`src/rtl/inst_mem_loader.sv`:
```
// rtl/inst_mem_loader.sv - instruction memory with byte-serial little-endian program loader
// Synchronous fetch read port with write-first bypass; load stops on halt word or full memory.
module inst_mem_loader #(
  parameter int                  NB_DATA    = 32,
  parameter int                  NBYTE      = 8,
  parameter int                  ADDR_W     = 7,
  parameter int                  N_ELEMENTS = 2**ADDR_W,
  parameter logic [NB_DATA-1:0]  HALT_WORD  = 32'hFFFFFFFF
) (
  input  logic                clock_i,
  input  logic                reset_i,
  input  logic                load_start_i,
  input  logic                byte_valid_i,
  input  logic [NBYTE-1:0]    byte_i,
  input  logic                en_read_i,
  input  logic [ADDR_W-1:0]   addr_read_i,
  output logic [NB_DATA-1:0]  data_o,
  output logic                loading_o,
  output logic                load_done_o,
  output logic                full_o,
  output logic [ADDR_W:0]     word_count_o
);

  localparam int BPW   = NB_DATA / NBYTE;
  localparam int IDX_W = (BPW > 1) ? $clog2(BPW) : 1;
  localparam logic [IDX_W-1:0]  LAST_IDX  = IDX_W'(BPW - 1);
  localparam logic [ADDR_W-1:0] LAST_ADDR = ADDR_W'(N_ELEMENTS - 1);

  typedef enum logic [1:0] {IDLE, LOAD, DONE} state_t;

  state_t              state_q, state_d;
  logic [ADDR_W-1:0]   wr_addr_q, wr_addr_d;
  logic [IDX_W-1:0]    idx_q, idx_d;
  logic [NB_DATA-1:0]  buf_q, buf_d;
  logic [ADDR_W:0]     cnt_q, cnt_d;
  logic                full_q, full_d;
  logic [NB_DATA-1:0]  data_q;
  logic [NB_DATA-1:0]  asm_word;
  logic                commit;

  logic [NB_DATA-1:0]  mem [0:N_ELEMENTS-1];

  // Current byte merged into the partial word so a commit needs no extra cycle
  always_comb begin
    asm_word = buf_q;
    asm_word[int'(idx_q)*NBYTE +: NBYTE] = byte_i;
  end

  assign commit = (state_q == LOAD) && byte_valid_i && (idx_q == LAST_IDX);

  always_ff @(posedge clock_i) begin
    if (reset_i) begin
      state_q   <= IDLE;
      wr_addr_q <= '0;
      idx_q     <= '0;
      buf_q     <= '0;
      cnt_q     <= '0;
      full_q    <= 1'b0;
    end else begin
      state_q   <= state_d;
      wr_addr_q <= wr_addr_d;
      idx_q     <= idx_d;
      buf_q     <= buf_d;
      cnt_q     <= cnt_d;
      full_q    <= full_d;
    end
  end

  always_comb begin
    state_d   = state_q;
    wr_addr_d = wr_addr_q;
    idx_d     = idx_q;
    buf_d     = buf_q;
    cnt_d     = cnt_q;
    full_d    = full_q;
    case (state_q)
      IDLE, DONE: begin
        if (load_start_i) begin
          state_d   = LOAD;
          wr_addr_d = '0;
          idx_d     = '0;
          buf_d     = '0;
          cnt_d     = '0;
          full_d    = 1'b0;
        end
      end
      LOAD: begin
        if (commit) begin
          idx_d = '0;
          buf_d = '0;
          cnt_d = cnt_q + 1'b1;
          if (wr_addr_q == LAST_ADDR) begin
            state_d = DONE;
            full_d  = 1'b1;
          end else begin
            wr_addr_d = wr_addr_q + 1'b1;
            if (asm_word == HALT_WORD) state_d = DONE;
          end
        end else if (byte_valid_i) begin
          buf_d = asm_word;
          idx_d = idx_q + 1'b1;
        end
      end
      default: state_d = IDLE;
    endcase
  end

  always_comb begin
    loading_o    = (state_q == LOAD);
    load_done_o  = (state_q == DONE);
    full_o       = full_q;
    word_count_o = cnt_q;
    data_o       = data_q;
  end

  // RAM has no reset; a commit coinciding with reset is dropped
  always_ff @(posedge clock_i) begin
    if (commit && !reset_i) mem[wr_addr_q] <= asm_word;
  end

  always_ff @(posedge clock_i) begin
    if (reset_i) begin
      data_q <= '0;
    end else if (en_read_i) begin
      if (commit && (addr_read_i == wr_addr_q)) data_q <= asm_word;
      else                                      data_q <= mem[addr_read_i];
    end
  end

endmodule

```
`config.mk`:
```
export PLATFORM = asap7
export DESIGN_NAME = inst_mem_loader
export DESIGN_NICKNAME = d
export VERILOG_FILES = /design/src/rtl/inst_mem_loader.sv
export SDC_FILE = /design/constraint.sdc
export NUM_CORES = 2
export LEC_CHECK = 0
export ABC_CLOCK_PERIOD_IN_PS = 1016
export BUFFER_PORTS_ARGS = -buffer_cell BUFx2_ASAP7_75t_R
export CAP_MARGIN = 40
export CORE_MARGIN = 0.75
export CORE_UTILIZATION = 55
export CORNER = TC
export DETAILED_ROUTE_END_ITERATION = 8
export PLACE_DENSITY = 0.78
export SLEW_MARGIN = 20
export SYNTH_ARGS = -nofsm -noshare
export SYNTH_HDL_FRONTEND = slang
export SYNTH_SLANG_ARGS = --single-unit
```
`constraint.sdc`:
```
# times in ps, capacitances in fF
create_clock -name clock_i -period 1016 [get_ports clock_i]
set_input_delay 50.8 -clock clock_i [delete_from_list [all_inputs] [get_ports clock_i]]
set_output_delay 50.8 -clock clock_i [all_outputs]
set_load 5 [all_outputs]
```
**Word-level counts from Yosys, hierarchy flattened**

Memories as Yosys holds them, arrays and structs flattened. A register that Yosys moved wholly into a read port is not among the register bits.
Cells that the tools add are included.

- Flip-flop bits (word level): 52
- Memory bits (writable): 4096
- Bits of input ports: 20
- Output and inout bits: 43
- Logic and storage cells: 63
- Memories kept: 1

- Add/subtract/negate cells: 4
- Equal/unequal tests: 11
- Shifts and indexed selects: 2
- Muxes and demuxes: 27
- Reduce and logical (&&, ||, !) cells: 12

Memories:

| memory | words | bits a word | read ports | clocked after memory_dff | wr ports | line | source |
|---|---|---|---|---|---|---|---|
| mem | 128 | 32 | 1 | 1 | 1 | 41 | `logic [NB_DATA-1:0] mem [0:N_ELEMENTS-1];` |

Operator list:

| operator | count |
|---|---|
| $mux 32 | 3 |
| $pmux 32 s2 | 1 |
| $neg 5->33 | 1 |
| $shift 8x33->32 const A | 1 |
| $shiftx 8x33->32 | 1 |
| $bwmux 32 | 1 |
| $eq 32x32->1 const B | 1 |
| $mux 7 | 3 |
| $mux 8 | 2 |
| $pmux 8 s2 | 1 |
| $mux 2 | 7 |
| $pmux 7 s2 | 1 |
| $reduce_and 3->1 | 3 |
| $add 8x1->8 const B | 1 |
| $pmux 2 s2 | 2 |
| $reduce_and 4->1 | 2 |
| $add 7x1->7 const B | 1 |
| $eq 7x7->1 const B | 1 |
| $mux 1 | 5 |
| $eq 2x2->1 const B | 2 |
| $ne 2x1->1 const B | 2 |
| $ne 2x2->1 const B | 2 |
| $logic_and 1x1->1 | 3 |
| $ne 3x1->1 const B | 1 |
| 8 further kinds | 8 |

**Logic depth before layout (Yosys ltp)**

- Word-level depth: 8
- Gate-level depth with buffers: 13
- Mapped depth without buffers: 8

**Worst setup path before layout**

OpenSTA, ideal clock, no wires.

- Path type: reg2reg
- Start point: register idx_q[0]
- End point: memory mem[2][26]
- Data arrival time: 356.3 ps
- Required time: 998.0 ps
- Path slack: 641.7 ps
- Stages on the path, launching flop included: 11
- Buffers on the path: 2
- Period minus slack after synthesis: 374.3 ps
- Cells stage by stage: DFFHQNx1 NOR2x2 AND4x2 AND2x2 AND3x1 AND3x2 BUFx6f NAND2x1 BUFx3 NAND2x1 OA21x2

- Word-level cells in the longest chain between the ends: 5
- Elaborated cells between the ends (all ways): 9
- Classes of those cells: 1 x add/sub; 1 x eq/ne; 2 x shift; 3 x mux; 2 x reduce/logical

Ends and longest elaborated chain:

| element | line | source |
|---|---|---|
| from (decl) | 33 | `logic [IDX_W-1:0] idx_q, idx_d;` |
| from (signal assigned) | 62 | `idx_q <= idx_d;` |
| parallel branches: the longest is 5 deep, another holds $neg 5->33 | -- |  |
| to (decl) | 41 |  |

Several ways; the timed one is not identified.

**Worst setup path in the final report**

- Start point: register idx_q[1]
- End point: memory mem[39][26]

Same word-level chain as after synthesis.

==> impl_results.rst <==
.. list-table::
   :header-rows: 1

   * - Metric
     - Value
   * - Status
     - finished, violations left
   * - Violated checks
     - slew limit
   * - Leading cell types by total area after synthesis
     - DFFHQNx1_ASAP7_75t_R (43%), OA21x2_ASAP7_75t_R (15%), NAND2x1_ASAP7_75t_R (15%)
   * - Core utilization of the finished layout
     - 0.5591
   * - Smallest hold slack
     - 30.03 ps
   * - Via total after detailed routing
     - 197900
   * - Via count of the first global-routing pass
     - 166500
   * - Part of the Yosys area used for sequential elements
     - 0.4284
   * - Power per cell area
     - about 3400 nW/um^2
   * - NumNets Final
     - 20310
   * - Average cell area after synthesis
     - 0.1306 sq um
   * - Post-Synthesis Cell Area
     - 2845 sq um
   * - Class of the most critical setup path
     - reg2reg
   * - Routed via count divided by cell count
     - about 9.3
   * - Crit-path most repeated cell
     - BUFx3_ASAP7_75t_R
   * - Die span in y
     - between 70 and 80 um
   * - RSZ-0062 raised after global routing
     - false
   * - Max-slew violation count
     - 29
   * - Total DRC errors in the routed layout
     - 0
   * - Final clock period utilization by the worst path
     - 0.7335
   * - Required time worst endpoint
     - around 1100 ps
   * - Critical Path Sink Type
     - flip-flop
   * - DP Wirelength
     - about 43000 um
   * - Post-detailed-route count of antenna-violating nets
     - 0
   * - Synth cell count leaders
     - NAND2x1_ASAP7_75t_R (4762), OA21x2_ASAP7_75t_R (4193), DFFHQNx1_ASAP7_75t_R (4180)
   * - Multi-input gate area in the final layout
     - ~1400 sq um
   * - Mapped Cells
     - around 22000
   * - Largest fanout of any net on the critical path
     - 39
   * - Final number of setup-violating endpoints
     - 0
   * - Crit path arrival time
     - slightly below 900 ps
   * - Count of TritonRoute iterations in the first routing pass
     - 6
   * - Area share of the leading cell type in the synthesized netlist
     - 0.4284
   * - Critical path buffer and inverter count
     - 2
   * - First-pass GRT wire length
     - about 100000 um
   * - Delay-heaviest family, CP
     - simple AND/OR/NAND/NOR gates
   * - # placed instances
     - about 21000
   * - Number of primary I/O pins
     - 63
   * - Worst Reg2Reg Path Length in Cells
     - 10
   * - Leakage component of the power
     - roughly 3.1 uW
   * - Filler cell count
     - ~25000
   * - Hold path cells
     - 5
   * - Setup TNS
     - 0 ps
   * - Final critical-path setup slack
     - 270.7 ps
   * - TritonCTS clock tree
     - built
   * - Most instantiated flip-flop cell in the synthesis netlist
     - DFFHQNx1_ASAP7_75t_R
   * - Maximum single-stage delay on the critical path
     - ~130 ps
   * - Setup skew after layout
     - 22.85 ps
   * - Clock latency at the later pin of the worst-skew pair
     - 143 ps
   * - Synthesized net count
     - about 22000
   * - Hold Buf Count CTS
     - 33
   * - Share of synthesized registers carrying an async set or reset
     - 0
   * - DRT iter0 DRCs
     - 5490
   * - Horizontal die dimension
     - ~73 um
   * - Final instance count without filler cells
     - around 21000
   * - Depth of the CTS H-tree
     - 4
   * - Starting density of the core
     - 0.5512
   * - Number of cells on the critical path
     - 10
   * - Largest net degree at the start of global routing
     - 144
   * - Routed wire per std cell
     - between 3 and 4 um
   * - Total inserted antenna cells
     - 0
   * - Routability Congestion
     - approximately 0.60
   * - Yosys top cell by area
     - DFFHQNx1_ASAP7_75t_R
   * - Final wirelength
     - ~73000 um
   * - Number of unique standard cell types used by synthesis
     - 43
   * - Post-placement worst setup slack
     - 310.6 ps
   * - Count leader, synth
     - NAND2x1_ASAP7_75t_R
   * - FF/Latch Area
     - 1219 sq um
   * - Area of the die
     - ~5400 sq um
   * - Clock sink count
     - between 4000 and 5000
   * - Layout-stage area growth over the synthesis result
     - 1.436%
   * - Number of buffers inserted by port buffering
     - 62
   * - Endpoints failing hold
     - 0
   * - Number of standard-cell rows in the floorplan
     - 266
   * - IR Drop Worst-Case VDD
     - between 2 and 2.5 mV
   * - Remaining global-route overflow
     - 0
   * - Category of the worst setup path launch point
     - flip-flop
   * - Pin slew with the least headroom to its limit
     - roughly 340 ps
   * - Placeable Area
     - just over 5000 sq um
   * - Tightest Hold Check Type
     - in2reg
   * - Clock period minus worst slack
     - around 750 ps
   * - GRT Util Overall
     - 0.1567
   * - Buffer depth of the longest clock path
     - 4
   * - Clk pin slew, worst setup/hold paths
     - between 15 and 20 ps
   * - Number of buffers added by the clock tree synthesis step
     - around 210
   * - Cells resized by post-CTS repair
     - 0
   * - Clock Tree Root
     - BUFx16f_ASAP7_75t_R
   * - Achievable frequency
     - 1.342 GHz
   * - Post-CTS setup buffer count
     - 0
   * - Chain of cells forming the critical path
     - NOR2x2 -> AND4x2 -> AND2x2 -> AND3x2 -> AND3x1 -> BUFx3 -> NAND2x2 -> BUFx3 -> NAND2x1 -> OA21x2
   * - Count of maximum capacitance violations
     - 0
   * - Master of the slowest instance on the critical path
     - DFFHQNx1_ASAP7_75t_R
   * - FF+latch count, synth
     - around 4200
   * - Synth warn
     - 1
   * - Share of post-route cells with drive strength above 1
     - 0.3764
   * - Worst relative slew slack
     - -0.07488
## final cells by class
type | instances | share of cell area
repair buffers | 533 | 0.02353
multi-input cells | 14250 | 0.4873
inverters | 1113 | 0.01703
clock buffers | 346 | 0.04010
well taps | 800 | 0.008083
flip-flops and latches | 4180 | 0.4223
clock inverters | 39 | 0.001682
## stage by stage
step | area, sq um | total power [uW]
2_1_floorplan | 2845 | 5556
3_3_place_gp | 2746 | 5686
3_5_place_dp | 2753 | 5690
4_1_cts | 2876 | 9799
5_1_grt | 2886 | 9944
6_report | 2886 | 9831
## layout by cell type (no fill, tap or decap), types with 89 or more instances in the layout
cell type                n
AND2x2_ASAP7_75t_R     511
AO21x1_ASAP7_75t_R    1515
OAI21x1_ASAP7_75t_R    202
BUFx24_ASAP7_75t_R     233
OA211x2_ASAP7_75t_R   1308
BUFx2_ASAP7_75t_R      115
OA33x2_ASAP7_75t_R     117
OR2x2_ASAP7_75t_R      462
AOI211x1_ASAP7_75t_R   283
OR3x1_ASAP7_75t_R      120
AO33x2_ASAP7_75t_R      89
BUFx6f_ASAP7_75t_R     127
BUFx3_ASAP7_75t_R      243
OA21x2_ASAP7_75t_R    4193
DFFHQNx1_ASAP7_75t_R  4180
NAND2x1_ASAP7_75t_R   4762
INVx1_ASAP7_75t_R     1108
OR4x1_ASAP7_75t_R      180
## flip-flops by register name, indices dropped and copies added, names as in the netlist
register,flops
idx_q,2
state_q,2
full_o,1
buf_q,32
mem,4096
data_o,32
wr_addr_q,7
word_count_o,8
## worst paths after layout
kind / to / start / slack (ps)
worst max-delay path: mem[39][26] / idx_q[1] / 271
worst min register to register: mem[9][30] / mem[9][30] / 52
worst min-delay path: data_o[10] / addr_read_i[5] / 30
worst max register to register: mem[39][26] / idx_q[1] / 271
## worst min-delay path, delay by kind of cell
kind / cells / cell delay, ps
AOI/OAI and AO/OA: 3 / 78
buffers and inverters: 2 / 49
## cells by family (layout without fill, tap and decap cells)
| kind of cell | Yosys count | count (layout) | synth area share |
|---|---|---|---|
| AO/OA/AOI/OAI | 8006 | 8006 | 0.3004 |
| AND/OR/NAND/NOR | 6231 | 6231 | 0.1932 |
| flip-flops | 4180 | 4180 | 0.4284 |
| buffers and inverters | 3367 | 2031 | 0.07746 |
| XOR/XNOR | 9 | 9 | 0.0005073 |
## routing by layer
layer  wire [um]  GRT usage  vias to the layer above
M1             -          -                    70360
M2         24630     0.3714                   111100
M3         35460     0.3224                    15270
M4         11040    0.03944                     1126
M5          2194    0.02965                       26
M6            27          0                        2
M7             3          0                        -
## power by group
| part | internal, uW | leakage, uW | switching [uW] |
|---|---|---|---|
| logic | 234 | 2.02 | 440 |
| clock network | 2540 | 0.189 | 1750 |
| registers | 4860 | 0.890 | 4.34 |
| total | 7640 | 3.10 | 2190 |
Note: power is estimated with default switching activity, not from simulation.
